`config.mk`:
```
export PLATFORM = asap7
export DESIGN_NAME = tlu_ch_tx
export DESIGN_NICKNAME = d
export VERILOG_FILES = /design/src/rtl/tlu_ch_tx_pkg.sv /design/src/rtl/tlu_ch_tx_word.sv /design/src/rtl/tlu_ch_tx.sv
export SDC_FILE = /design/constraint.sdc
export NUM_CORES = 1
export LEC_CHECK = 0
export CAP_MARGIN = 15
export CORE_MARGIN = 1
export CORE_UTILIZATION = 45
export CORNER = BC
export CTS_CLUSTER_DIAMETER = 20
export CTS_CLUSTER_SIZE = 16
export DETAILED_ROUTE_END_ITERATION = 12
export DONT_BUFFER_PORTS = 1
export SLEW_MARGIN = 20
export SYNTH_ARGS = -nofsm -noshare
export SYNTH_HDL_FRONTEND = slang
export SYNTH_HIERARCHICAL = 1
export SYNTH_MINIMUM_KEEP_SIZE = 0
export SYNTH_SLANG_ARGS = --single-unit
```
`constraint.sdc`:
```
# times in ps, capacitances in fF
create_clock -name CLK40 -period 430 [get_ports CLK40]
set_input_delay 21.5 -clock CLK40 [delete_from_list [all_inputs] [get_ports CLK40]]
set_output_delay 21.5 -clock CLK40 [all_outputs]
set_load 5 [all_outputs]
```
`src/rtl/tlu_ch_tx_pkg.sv`:
```
// Shared constants, state encoding and slot-arithmetic helpers for the TLU
// channel transmitter.
package tlu_ch_tx_pkg;

  localparam int SLOTS  = 16;  // slots per CLK40 cycle
  localparam int SLOT_W = 4;   // slot index width
  localparam int END_W  = 9;   // end-slot width, max 15 + 255 = 270
  localparam int CYC_W  = 5;   // pulse-relative cycle counter width

  typedef enum logic [1:0] {
    IDLE,
    PULSE,
    GAP
  } state_e;

  // Exclusive end slot of a pulse: E = S + WIDTH.
  function automatic logic [END_W-1:0] slot_end(input logic [SLOT_W-1:0] s,
                                                input logic [7:0]        w);
    return END_W'(s) + END_W'(w);
  endfunction

  // Index of the last cycle carrying a high slot: (E-1) >> 4.
  function automatic logic [CYC_W-1:0] last_cycle(input logic [END_W-1:0] e);
    return CYC_W'((e - END_W'(1)) >> SLOT_W);
  endfunction

endpackage

```
`src/rtl/tlu_ch_tx_word.sv`:
```
// Combinational mask generator: slot j of cycle c is high iff S <= 16c+j < E.
// Slot 0 (earliest in time) lands on word bit 15.
module tlu_ch_tx_word
  import tlu_ch_tx_pkg::*;
(
  input  logic [SLOT_W-1:0] s,
  input  logic [END_W-1:0]  e,
  input  logic [CYC_W-1:0]  c,
  output logic [SLOTS-1:0]  word
);

  logic [END_W-1:0] slot_idx;

  // NOTE: every variable assigned in always_comb gets a default first, so no
  // path leaves it holding its old value and a latch cannot be inferred.
  always_comb begin
    word     = '0;
    slot_idx = '0;
    for (int j = 0; j < SLOTS; j++) begin
      slot_idx          = {c, SLOT_W'(j)};
      word[SLOTS-1-j]   = (slot_idx >= END_W'(s)) && (slot_idx < e);
    end
  end

endmodule

```
`src/rtl/tlu_ch_tx.sv`:
```
// TLU channel pulse-train transmitter: one 16-slot word per CLK40 cycle.
// Define TLU_CH_TX_TIMESTAMP_EN to add TIME_STAMP / LAST_START readback.
module tlu_ch_tx
  import tlu_ch_tx_pkg::*;
#(
  parameter int MAX_PULSES = 255
) (
  input  logic        CLK40,
  input  logic        RST_N,
  input  logic        EN,
  input  logic        EN_INVERT,
  input  logic        START,
  input  logic [3:0]  FINE_DELAY,
  input  logic [7:0]  WIDTH,
  input  logic [7:0]  NUM_PULSES,
  input  logic [7:0]  PERIOD,
  output logic        READY,
  output logic        BUSY,
  output logic        DONE,
  output logic [15:0] OUT
`ifdef TLU_CH_TX_TIMESTAMP_EN
  ,
  input  logic [3:0]  TIME_STAMP,
  output logic [7:0]  LAST_START
`endif
);

  state_e             state_q, state_d;
  logic [SLOT_W-1:0]  s_q, s_d;
  logic [END_W-1:0]   e_q, e_d;
  logic [7:0]         n_q, n_d;        // pulses left, including the current one
  logic [7:0]         period_q, period_d;
  logic [7:0]         pos_q, pos_d;    // cycles since the current pulse's c=0
  logic [SLOTS-1:0]   out_q, out_d;
  logic               done_q, done_d;

  logic               accept;
  logic [CYC_W-1:0]   c_last;
  logic [END_W-1:0]   e_new;
  logic [7:0]         span_new;
  logic [7:0]         n_new;
  logic [SLOTS-1:0]   word;
  logic [SLOTS-1:0]   out_raw;

  assign accept   = START && EN && (state_q == IDLE) &&
                    (WIDTH != '0) && (NUM_PULSES != '0);
  assign c_last   = last_cycle(e_q);
  assign e_new    = slot_end(FINE_DELAY, WIDTH);
  assign span_new = 8'(last_cycle(e_new)) + 8'd1;
  assign n_new    = (int'(NUM_PULSES) > MAX_PULSES) ? 8'(MAX_PULSES) : NUM_PULSES;

  tlu_ch_tx_word u_word (
    .s    (s_q),
    .e    (e_q),
    .c    (pos_q[CYC_W-1:0]),
    .word (word)
  );

  always_comb begin
    state_d  = state_q;
    s_d      = s_q;
    e_d      = e_q;
    n_d      = n_q;
    period_d = period_q;
    pos_d    = pos_q;
    done_d   = 1'b0;
    out_raw  = '0;

    case (state_q)
      IDLE: begin
        if (accept) begin
          state_d  = PULSE;
          s_d      = FINE_DELAY;
          e_d      = e_new;
          n_d      = n_new;
          // Stretch the period so consecutive pulses never overlap.
          period_d = (PERIOD > span_new) ? PERIOD : span_new;
          pos_d    = '0;
        end
      end

      PULSE: begin
        out_raw = word;
        pos_d   = pos_q + 8'd1;
        if (pos_q == 8'(c_last)) begin
          if (EN && (n_q > 8'd1)) begin
            n_d = n_q - 8'd1;
            if (period_q == 8'(c_last) + 8'd1) begin
              pos_d = '0;
            end else begin
              state_d = GAP;
            end
          end else begin
            state_d = IDLE;
            done_d  = 1'b1;
          end
        end
      end

      GAP: begin
        pos_d = pos_q + 8'd1;
        if (!EN) begin
          state_d = IDLE;
          done_d  = 1'b1;
        end else if (pos_q == period_q - 8'd1) begin
          state_d = PULSE;
          pos_d   = '0;
        end
      end

      default: state_d = IDLE;
    endcase

    // Polarity is applied to whatever word is registered next, never latched.
    out_d = out_raw ^ {SLOTS{EN_INVERT}};
  end

  // NOTE: sequential state uses non-blocking assignments so every flop samples
  // the pre-edge values of the others, independent of statement order.
  always_ff @(posedge CLK40 or negedge RST_N) begin
    if (!RST_N) begin
      state_q  <= IDLE;
      s_q      <= '0;
      e_q      <= '0;
      n_q      <= '0;
      period_q <= '0;
      pos_q    <= '0;
      out_q    <= '0;
      done_q   <= 1'b0;
    end else begin
      state_q  <= state_d;
      s_q      <= s_d;
      e_q      <= e_d;
      n_q      <= n_d;
      period_q <= period_d;
      pos_q    <= pos_d;
      out_q    <= out_d;
      done_q   <= done_d;
    end
  end

  assign READY = (state_q == IDLE);
  assign BUSY  = (state_q != IDLE);
  assign DONE  = done_q;
  assign OUT   = out_q;

`ifdef TLU_CH_TX_TIMESTAMP_EN
  logic [7:0] last_start_q, last_start_d;

  always_comb begin
    last_start_d = last_start_q;
    if ((state_q == PULSE) && (pos_q == '0)) begin
      last_start_d = {TIME_STAMP, s_q};
    end
  end

  always_ff @(posedge CLK40 or negedge RST_N) begin
    if (!RST_N) begin
      last_start_q <= '0;
    end else begin
      last_start_q <= last_start_d;
    end
  end

  assign LAST_START = last_start_q;
`endif

endmodule

```
==> out/qor.txt, run 1 <==
===============================================================================
Number of register bits inferred by synthesis                                56
Overall fraction of global-route tracks in use                          0.07748
Static leakage                                                         43.70 nW
Count of port buffers added during placement                                  0
Largest net degree at the start of global routing                            57
Most common library cell in the layout ignoring fill and taps      INVx1_ASAP7_75t_R
Arr. time, crit path                                                     386 ps
Final Routed Wirelength                                                1.300 mm
Fmax achieved                                                          2849 MHz
Number of top-level design ports                                             52
Worst Setup Start Kind                                                 register
Mean number of vias per cell                                              6.996
Vias in the first global route                                             4514
M2 wire length                                                           523 um
Total power per unit cell area                                     20290 nW/um2
Number of slew-limit violations in the final report                           0
Wire length on M3                                                        634 um
Max-slew headroom at the worst pin                                       0.4337
Final critical delay including setup and external delays               350.9 ps
Setup repair bufs after CTS                                                   0
Most frequent cells in the layout                                  INVx1_ASAP7_75t_R (64), DFFASRHQNx1_ASAP7_75t_R (56), TIEHIx1_ASAP7_75t_R (56)
Setup repair after global routing missed its margin                       false
Average wire per cell in the routed design                             1.813 um
CTS Sinks                                                                    56
Fraction of layout cells with a size suffix above 1                      0.3190
Initial standard-cell utilization of the core                            0.4628
Die H                                                                  14.46 um
Final hold violation count                                                    0
Largest driver fanout on the critical path                                   16
Number of DRC markers after the initial detailed-route iteration            150
Post-synthesis instance area                                          69.84 um2
Required time of the worst setup path                                    465 ps
Clock tree from TritonCTS                                                 built
Largest buffer count on any clock path                                        2
Post-Synthesis Mean Instance Area                                    0.1293 um2
Synthesized instance count                                                  540
VDD IR-drop max                                                      0.004215 V
Highest routed metal layer                                                   M5
First-pass GRT wire length                                             2.169 mm
Die ar.                                                               209.0 um2
Share of the yosys chip area belonging to registers                      0.3040
Number of resized instances in the post-cts repair step                       0
Placed wire-length estimate                                            1.009 mm
Min-Delay Path Class                                                     in2reg
Final number of setup-violating endpoints                                     0
Clock root buffer                                                  BUFx4_ASAP7_75t_R
Post-Layout Inst Area                                                 77.22 um2
Worst skew pair latency                                                   46 ps
Net count reported at finish                                                660
Final total negative setup slack                                           0 ps
Non-filler instance count after layout                                      717
Post-placement cell area                                              72.86 um2
Start-to-end type of the worst setup path                               reg2reg
Cell count after placement                                                  660
TritonCTS Buffers                                                             5
Count of max-cap constraint violations                                        0
Number of iterations in the first detailed-routing pass                       4
Period utilization                                                       0.8162
Maximum clock skew at final layout                                     3.168 ps
Slowest stage delay, CP                                                   59 ps
Master of the slowest instance on the critical path                DFFASRHQNx1_ASAP7_75t_R
Number of nets still failing antenna checks after routing                     0
Remaining global-route overflow                                               0
Worst-path clk slew                                                       24 ps
Count of standard-cell rows                                                  45
Status                                                                completed
Worst-Margin Slew                                                      181.2 ps
Ant. Diodes                                                                   0
Via Count                                                                  5016
Warning count from the yosys run                                             33
Worst setup EP type                                                    register
Core outline area                                                     150.9 um2
Cell Chain, Critical Path                                          AND5x1 > AND3x1 > XNOR2x2 > XNOR2x2 > AND4x1 > AOI21x1 > NAND2x1 > OA211x2 > OA211x2 > AOI21x1 > BUFx2
H-tree Lvls                                                                   2
WL M4                                                                    107 um
Remaining routing DRC violations                                              0
Horizontal die dimension                                               14.46 um
Gpl congestion                                                           0.5682
Post-synthesis cell type count                                               38
Area added between synthesis and finish                                  10.56%
===============================================================================
## cell usage after synthesis (all sizes together)
master | instances | area [um2]
AND2 | 23 | 2.012
AND3 | 44 | 3.849
AND4 | 19 | 1.939
AND5 | 3 | 0.3499
AO21 | 48 | 4.199
AO211 | 1 | 0.2333
AO22 | 7 | 0.9185
AO221 | 2 | 0.2916
AO32 | 6 | 0.6998
AOI21 | 10 | 1.166
AOI211 | 7 | 1.225
AOI22 | 2 | 0.2916
BUF | 28 | 2.274
DFFASRHQN | 56 | 21.23
FA | 1 | 0.2041
INV | 64 | 2.799
MAJ | 4 | 0.5249
NAND2 | 26 | 2.274
NAND3 | 1 | 0.1604
NOR2 | 14 | 1.225
NOR3 | 3 | 0.4811
OA21 | 21 | 2.143
OA211 | 16 | 1.866
OA22 | 3 | 0.4374
OA31 | 1 | 0.2187
OA33 | 1 | 0.1458
OAI21 | 14 | 1.633
OAI22 | 1 | 0.1458
OR2 | 11 | 0.9623
OR3 | 21 | 1.837
OR4 | 14 | 1.429
OR5 | 4 | 0.4666
TIEHI | 1 | 0.04374
XNOR2 | 28 | 4.549
XOR2 | 35 | 5.613
## layout make-up
cell class / instances / area (um2)
timing repair buffer: 52 / 3.835
clock inverter: 3 / 0.2770
tap: 90 / 2.624
multi-input combinational: 391 / 43.49
fill: 827 / 73.69
inverter: 64 / 2.799
tie: 56 / 2.449
clock buffer: 5 / 0.5103
sequential: 56 / 21.23
## worst paths after layout
| check | end | cells after the start | slack, ps | start |
|---|---|---|---|---|
| hold reg to reg | n_q[7] | 2 | 52 | n_q[7] |
| setup reg to reg | n_q[0] | 11 | 79 | e_q[4] |
| min in group asynchronous | n_q[5] | 1 | 8 | RST_N |
| max in group asynchronous | s_q[1] | 1 | 384 | RST_N |
| setup / recovery | n_q[0] | 11 | 79 | e_q[4] |
| hold / removal | state_q[1] | 4 | 3 | EN |
## what timing repair did
action / CTS / global route
endpoints found under the setup margin: 0 / 0
endpoints found under the hold margin: 100 / 0
hold buffers: 49 / 0
## critical path, delay by kind of cell (launching register included)
| family | cells | cell delay [ps] |
|---|---|---|
| AOI/OAI and AO/OA | 4 | 111 |
| DFF | 1 | 59 |
| buffers and inverters | 1 | 14 |
| xor gates and xnor gates | 2 | 53 |
| and+or+nand+nor | 4 | 98 |
## state kept, by name, indices dropped and copies added (netlist names)
register  cells
e_q           9
n_q           8
OUT          16
DONE          1
period_q      8
state_q       2
pos_q         8
s_q           4
## report_power, final
part,internal (mW),leakage [nW],switching [mW],total (mW)
registers,0.328,6.49,0.0996,0.428
clock network,0.0335,0.593,0.0681,0.102
logic,0.550,36.6,0.487,1.04
total,0.912,43.7,0.655,1.57
## cell families (layout without fill, tap and decap cells)
logic type                 after synthesis  in the layout  share of synthesized area
and+or+nand+nor                        183            183                     0.2432
adders and majority gates                5              5                    0.01044
xor gates and xnor gates                63             63                     0.1455
DFF                                     56             56                     0.3040
AOI/OAI and AO/OA                      140            140                     0.2236
other                                    1             56                  0.0006263
buffers and inverters                   92            124                    0.07265
## metrics by stage
| step | util | total power [mW] | setup WS, ps | hold slack (ps) |
|---|---|---|---|---|
| after CTS | 0.5117 | 1.573 | 81.98 | 0.6077 |
| after global placement | 0.4828 | 1.434 | 102.5 | 5.570 |
| final | 0.5117 | 1.567 | 79.05 | 2.618 |
| after global routing | 0.5117 | 1.631 | 70.99 | 1.329 |
| after floorplan | - | 1.391 | 109.9 | 4.597 |
| after detailed placement | 0.4828 | 1.441 | 98.52 | 5.674 |
## layer usage
layer,track usage,vias up
M7,0,-
M6,0,0
M5,0.01886,0
M4,0.02131,24
M3,0.1519,226
M2,0.1858,2773
M1,-,1993
No activity file was read; power rests on OpenSTA's default activity.
==> run 2: changes to the inputs <==
==> constraint.sdc (replaced) <==
# times in ps, capacitances in fF
create_clock -name CLK40 -period 310 [get_ports CLK40]
set_input_delay 15.5 -clock CLK40 [delete_from_list [all_inputs] [get_ports CLK40]]
set_output_delay 15.5 -clock CLK40 [all_outputs]
set_load 5 [all_outputs]
==> run 2 against run 1 <==
  * The run now ends with negative hold slack unresolved
  * Final area grew 3.8%
  * Worst hold slack lost 5.3 ps
  * Die area unchanged
  * Critical path depth is 1 lower
  * Wire length is 3.0% higher
  * Clock power is 56% higher
  * Utilization grew 1.9 points
  * First-iteration DRC count down 27%
  * Critical endpoint is now pos_q[5]
  * Highest routed layer unchanged
==> out/qor.txt, run 2 (synthesis results as in run 1) <==
===============================================================================
Status                                                             finished, violations left
Violations in the final reports                                    negative hold slack
Initial standard-cell utilization of the core                            0.4628
Sum of internal, switching and leakage power                           2.256 mW
Gpl congestion                                                           0.5660
Number of nets still failing antenna checks after routing                     0
Number of slew-limit violations in the final report                           0
Clock root buffer                                                  BUFx4_ASAP7_75t_R
Placed wire-length estimate                                            1.054 mm
Count of port buffers added during placement                                  0
Final hold violation count                                                    3
Count of standard-cell rows                                                  45
Horizontal die dimension                                               14.46 um
Worst Path Buf+Inv                                                            0
Worst Hold Slack                                                      -2.692 ps
Number of DRC markers after the initial detailed-route iteration            109
Most frequent cells in the layout                                  INVx1_ASAP7_75t_R (64), DFFASRHQNx1_ASAP7_75t_R (56), TIEHIx1_ASAP7_75t_R (56)
CTS Sinks                                                                    56
Net count reported at finish                                                688
Dominant cell type by count on the critical path                   OA211x2_ASAP7_75t_R
Largest buffer count on any clock path                                        2
Average wire per cell in the routed design                             1.797 um
Crit path max-delay family                                         simple AND/OR/NAND/NOR gates
Max-slew headroom at the worst pin                                       0.3791
Core outline area                                                     150.9 um2
Overall fraction of global-route tracks in use                          0.07873
Master of the slowest instance on the critical path                DFFASRHQNx1_ASAP7_75t_R
Start-to-end type of the worst setup path                               reg2reg
Largest net degree at the start of global routing                            57
Static leakage                                                         46.64 nW
Total power per unit cell area                                     28150 nW/um2
Fmax achieved                                                          3291 MHz
Area added between synthesis and finish                                  14.74%
Slowest stage delay, CP                                                   50 ps
Worst-Margin Slew                                                      198.7 ps
Number of iterations in the first detailed-routing pass                       3
Most common library cell in the layout ignoring fill and taps      INVx1_ASAP7_75t_R
Die H                                                                  14.46 um
Clock tree from TritonCTS                                                 built
Min-Delay Path Class                                                   in2async
VDD IR-drop max                                                      0.005669 V
H-tree Lvls                                                                   2
TritonCTS Buffers                                                             5
Final number of setup-violating endpoints                                     0
Remaining routing DRC violations                                              0
Cell Chain, Critical Path                                          AND5x2 > AND3x2 > XNOR2x2 > OA211x2 > OA21x2 > OA211x2 > OR2x2 > AO32x1 > NAND2x2 > AND3x1
Fraction of layout cells with a size suffix above 1                      0.3527
Final critical delay including setup and external delays               303.8 ps
Ant. Diodes                                                                   0
Worst Setup Start Kind                                                 register
Count of max-cap constraint violations                                        0
Mean number of vias per cell                                              6.886
Worst skew pair latency                                                   46 ps
Final core occ                                                           0.5310
Worst setup EP type                                                    register
Die ar.                                                               209.0 um2
Worst-path clk slew                                                       24 ps
Arr. time, crit path                                                     337 ps
Via Count                                                                  5130
Required time of the worst setup path                                    343 ps
Remaining global-route overflow                                               0
Number of top-level design ports                                             52
Final Routed Wirelength                                                1.339 mm
Vias in the first global route                                             4823
Period utilization                                                       0.9802
First-pass GRT wire length                                             2.226 mm
Register-to-register setup slack                                           6 ps
Number of flip-flops in the largest register                                 16
Largest driver fanout on the critical path                                    8
Maximum clock skew at final layout                                     4.037 ps
===============================================================================
-- run 2: worst paths after layout --
check                          from     endpoint  depth (start not counted)
setup / recovery             e_q[3]     pos_q[5]                         10
hold / removal                RST_N       n_q[5]                          1
setup reg to reg             e_q[3]     pos_q[5]                         10
hold reg to reg              n_q[6]       n_q[6]                          2
max in group asynchronous     RST_N  period_q[6]                          1
min in group CLK40         WIDTH[7]       e_q[7]                          3
-- run 2: stage by stage --
step	TNS (ps)	worst slack (ps)	instances	instance area (um2)	hold WS [ps]
3_3_place_gp	0	0.7729	686	75.15	-0.3583
5_1_grt	-0.1981	-0.1981	745	80.13	0.2988
3_5_place_dp	-9.085	-2.538	686	75.15	-0.2598
2_1_floorplan	0	0.5025	595	72.30	-1.404
4_1_cts	0	3.312	743	79.72	0.3789
6_report	0	6.152	745	80.13	-2.692
-- run 2: per-layer routing --
metal	part of all wire	wire length, um	track usage
M2	0.40	540	0.1819
M3	0.50	671	0.1652
M4	0.073	98	0.01773
M5	0.021	28	0.01611
M6	0	0	0
M7	0	0	0
-- run 2: area by class of cell --
| type | count | area, um2 |
|---|---|---|
| clock buffer | 6 | 0.7436 |
| sequential | 56 | 21.23 |
| multi-input combinational | 391 | 43.74 |
| fill | 818 | 70.77 |
| inverter | 64 | 2.799 |
| tie | 56 | 2.449 |
| timing repair buffer | 80 | 6.342 |
| clock inverter | 2 | 0.2041 |
| tap | 90 | 2.624 |
-- run 2: repair_timing --
item	CTS	global route
hold buffers	49	0
pin swaps	0	2
hold endpoints to repair	108	0
endpoints found under the setup margin	1	9
setup buffers	0	2
gates resized for setup	1	1
-- run 2: report_power, final --
part	switching [mW]	internal [mW]	leakage [nW]
Combinational	0.720	0.808	39.4
Sequential	0.114	0.455	6.49
Clock	0.0922	0.0665	0.772
Total	0.926	1.33	46.6
==> run 3: changes to the inputs <==
--- a/config.mk
+++ b/config.mk
@@ -5,6 +5,7 @@
 export SDC_FILE = /design/constraint.sdc
 export NUM_CORES = 1
 export LEC_CHECK = 0
+export ABC_AREA = 1
 export CAP_MARGIN = 15
 export CORE_MARGIN = 1
 export CORE_UTILIZATION = 45
==> run 3 against run 2 <==
  * The run now ends clean
  * Worst hold slack improved by 4.9 ps
  * Synthesized cell count rose by 17%
  * Critical path depth rose by 3
  * Synthesized area rose by 10%
  * Clock skew rose by 0.21 ps
  * Critical path type unchanged
  * Largest power group unchanged
  * Highest routed layer unchanged
==> out/qor.txt, run 3 <==
====================================================================================
Count of max-cap constraint violations                                             0
Count leader, synth                                                     INVx1_ASAP7_75t_R
Die H                                                                       15.08 um
Net count reported at finish                                                     819
Worst-path clk slew                                                            24 ps
Internal power contribution                                                 1.540 mW
Share of the yosys chip area belonging to registers                           0.2759
Warning count from the yosys run                                                  33
Sum of internal, switching and leakage power                                2.900 mW
Final critical delay including setup and external delays                    300.3 ps
Relative contribution of combinational cells to total power                    0.750
Count of port buffers added during placement                                       0
Final hold violation count                                                         0
Static leakage                                                              53.30 nW
H-tree Lvls                                                                        2
Largest driver fanout on the critical path                                         7
Final Routed Wirelength                                                     1.323 mm
Total power per unit cell area                                          32040 nW/um2
Most frequent cells in the layout                                       INVx1_ASAP7_75t_R (96), NOR2x1_ASAP7_75t_R (96), NAND2x1_ASAP7_75t_R (75)
Number of DRC markers after the initial detailed-route iteration                  77
Fmax achieved                                                               3330 MHz
Portion of synthesized cell area occupied by the leading cell type            0.2759
Gpl congestion                                                                0.5500
Min-Delay Path Class                                                          in2reg
Via Count                                                                       5212
TritonCTS Buffers                                                                  5
Core outline area                                                          168.7 um2
Start-to-end type of the worst setup path                                    reg2reg
Fraction of layout cells with a size suffix above 1                           0.3092
Worst Setup Start Kind                                                      register
Switching power share of the total                                            0.4688
Horizontal die dimension                                                    15.08 um
Number of slew-limit violations in the final report                                0
Synthesized instance count                                                       633
Count of standard-cell rows                                                       48
Post-Synthesis Mean Instance Area                                         0.1216 um2
CTS Sinks                                                                         56
Maximum clock skew at final layout                                          4.243 ps
Flop pwr share                                                                 0.195
Max-slew headroom at the worst pin                                            0.4194
Share of flip-flops with an asynchronous set or reset after synthesis          1.000
Power share of the clock group                                                 0.055
Largest net degree at the start of global routing                                 57
Most used standard cells in the synthesized netlist                     INVx1_ASAP7_75t_R (99), NOR2x1_ASAP7_75t_R (97), NAND2x1_ASAP7_75t_R (77)
Remaining routing DRC violations                                                   0
Initial standard-cell utilization of the core                                 0.4563
Number of top-level design ports                                                  52
Status                                                                     completed
P_sw                                                                        1.360 mW
Post-synthesis cell type count                                                    36
Number of register bits inferred by synthesis                                     56
Cells taking the most area after synthesis                              DFFASRHQNx1_ASAP7_75t_R (28%), NOR2x1_ASAP7_75t_R (11%), XOR2x2_ASAP7_75t_R (11%)
Number of nets still failing antenna checks after routing                          0
Dominant cell type by area after synthesis                              DFFASRHQNx1_ASAP7_75t_R
Arr. time, crit path                                                          341 ps
Clock root buffer                                                       BUFx4_ASAP7_75t_R
Remaining global-route overflow                                                    0
Largest buffer count on any clock path                                             2
Worst Hold Slack                                                            2.178 ps
Placed wire-length estimate                                                 1.086 mm
Worst-Margin Slew                                                           185.8 ps
Post-synthesis instance area                                               76.95 um2
Worst skew pair latency                                                        46 ps
Die ar.                                                                    227.3 um2
Required time of the worst setup path                                         351 ps
Period utilization                                                            0.9688
Vias in the first global route                                                  5203
Average wire per cell in the routed design                                  1.500 um
Ant. Diodes                                                                        0
Worst setup EP type                                                         register
Flip-flop cell with the highest count after synthesis                   DFFASRHQNx1_ASAP7_75t_R
Area added between synthesis and finish                                       17.62%
Number of flip-flops in the largest register                                      16
Clock tree from TritonCTS                                                      built
Number of iterations in the first detailed-routing pass                            5
VDD IR-drop max                                                           0.009892 V
Final number of setup-violating endpoints                                          0
First-pass GRT wire length                                                  2.285 mm
Number of fill cells in the layout                                               952
Overall fraction of global-route tracks in use                               0.07455
Mean number of vias per cell                                                   5.909
====================================================================================
run 3: cell types whose count changed after synthesis, moves of 18 or more:
cell	previous run	this run
AND3x1_ASAP7_75t_R	44	19
OAI21x1_ASAP7_75t_R	14	40
NOR2x1_ASAP7_75t_R	14	97
XNOR2x2_ASAP7_75t_R	24	5
INVx1_ASAP7_75t_R	64	99
NAND2x1_ASAP7_75t_R	26	77
OR3x1_ASAP7_75t_R	21	3
run 3: routing by layer:
metal / global-route usage / wire [um]
M2: 0.1643 / 536
M3: 0.1647 / 683
M4: 0.01653 / 77
M5: 0.01304 / 25
M6: 0 / 0
M7: 0 / 0
run 3: area by class of cell:
class / instances / area (um2) / area share
Multi-Input combinational cell: 459 / 50.08 / 0.5533
Sequential cell: 56 / 21.23 / 0.2345
Timing Repair Buffer: 103 / 8.281 / 0.09149
Inverter: 104 / 4.724 / 0.05219
Tap cell: 96 / 2.799 / 0.03093
Tie cell: 56 / 2.449 / 0.02706
Clock buffer: 6 / 0.7436 / 0.008215
Clock inverter: 2 / 0.2041 / 0.002255
run 3: path summary, 6_finish.rpt:
kind                           from        to  slack (ps)  depth (start not counted)
max                          e_q[1]  pos_q[7]          10                         13
min                        WIDTH[4]    e_q[5]           2                          3
max reg2reg                  e_q[1]  pos_q[7]          10                         13
min reg2reg                pos_q[0]  pos_q[0]          52                          2
max in group asynchronous     RST_N  pos_q[7]         270                          1
min in group asynchronous     RST_N    OUT[8]           3                          1
run 3: power by group through the flow:
stage / Sequential [mW] / Combinational (mW) / Clock [mW]
after CTS: 0.566 / 2.17 / 0.163
after detailed placement: 0.574 / 2.08 / 0
after global placement: 0.573 / 2.07 / 0
final: 0.566 / 2.17 / 0.160
after global routing: 0.575 / 2.28 / 0.170
after floorplan: 0.567 / 1.92 / 0
run 3: logic make-up (layout without fill, tap and decap cells):
family          count (synthesis)  after routing  share of synthesized area
compound gates                128            128                     0.1783
xor+xnor                       59             59                     0.1235
fa+ha+maj                       2              2                   0.004358
buf+inv                       117            215                    0.07598
flops                          56             56                     0.2759
other cells                     1             56                  0.0005684
simple gates                  270            270                     0.3414
run 3: repair_timing:
item	in CTS	in global routing
gates resized for setup	0	3
hold buffers	62	0
endpoints found under the setup margin	0	14
setup buffers	0	2
hold endpoints to repair	84	0
run 3: critical path, cell delays in order, from the launching register on:
cell and delay [ps]:
DFFASRHQNx1_ASAP7_75t_R 46, AND4x1_ASAP7_75t_R 28, NAND3x1_ASAP7_75t_R 13, OR2x2_ASAP7_75t_R 23, NOR2x2_ASAP7_75t_R 11, XOR2x2_ASAP7_75t_R 28
INVx1_ASAP7_75t_R 10, AND2x2_ASAP7_75t_R 18, OA21x2_ASAP7_75t_R 17, OR4x1_ASAP7_75t_R 33, NAND2x1_ASAP7_75t_R 10, AND3x2_ASAP7_75t_R 25
AND2x4_ASAP7_75t_R 20, NOR2x1_ASAP7_75t_R 10
run 3: per-stage QoR:
step / setup TNS (ps) / std cells / util / cell area [um2] / setup slack [ps]
floorplan: -76.81 / 688 / - / 79.58 / -12.83
global placement: -32.80 / 810 / 0.5024 / 84.74 / -5.756
detailed placement: -66.54 / 810 / 0.5024 / 84.74 / -11.57
CTS: 0 / 880 / 0.5348 / 90.21 / 0.6127
global route: -0.3908 / 882 / 0.5367 / 90.51 / -0.3908
finish: 0 / 882 / 0.5367 / 90.51 / 9.658
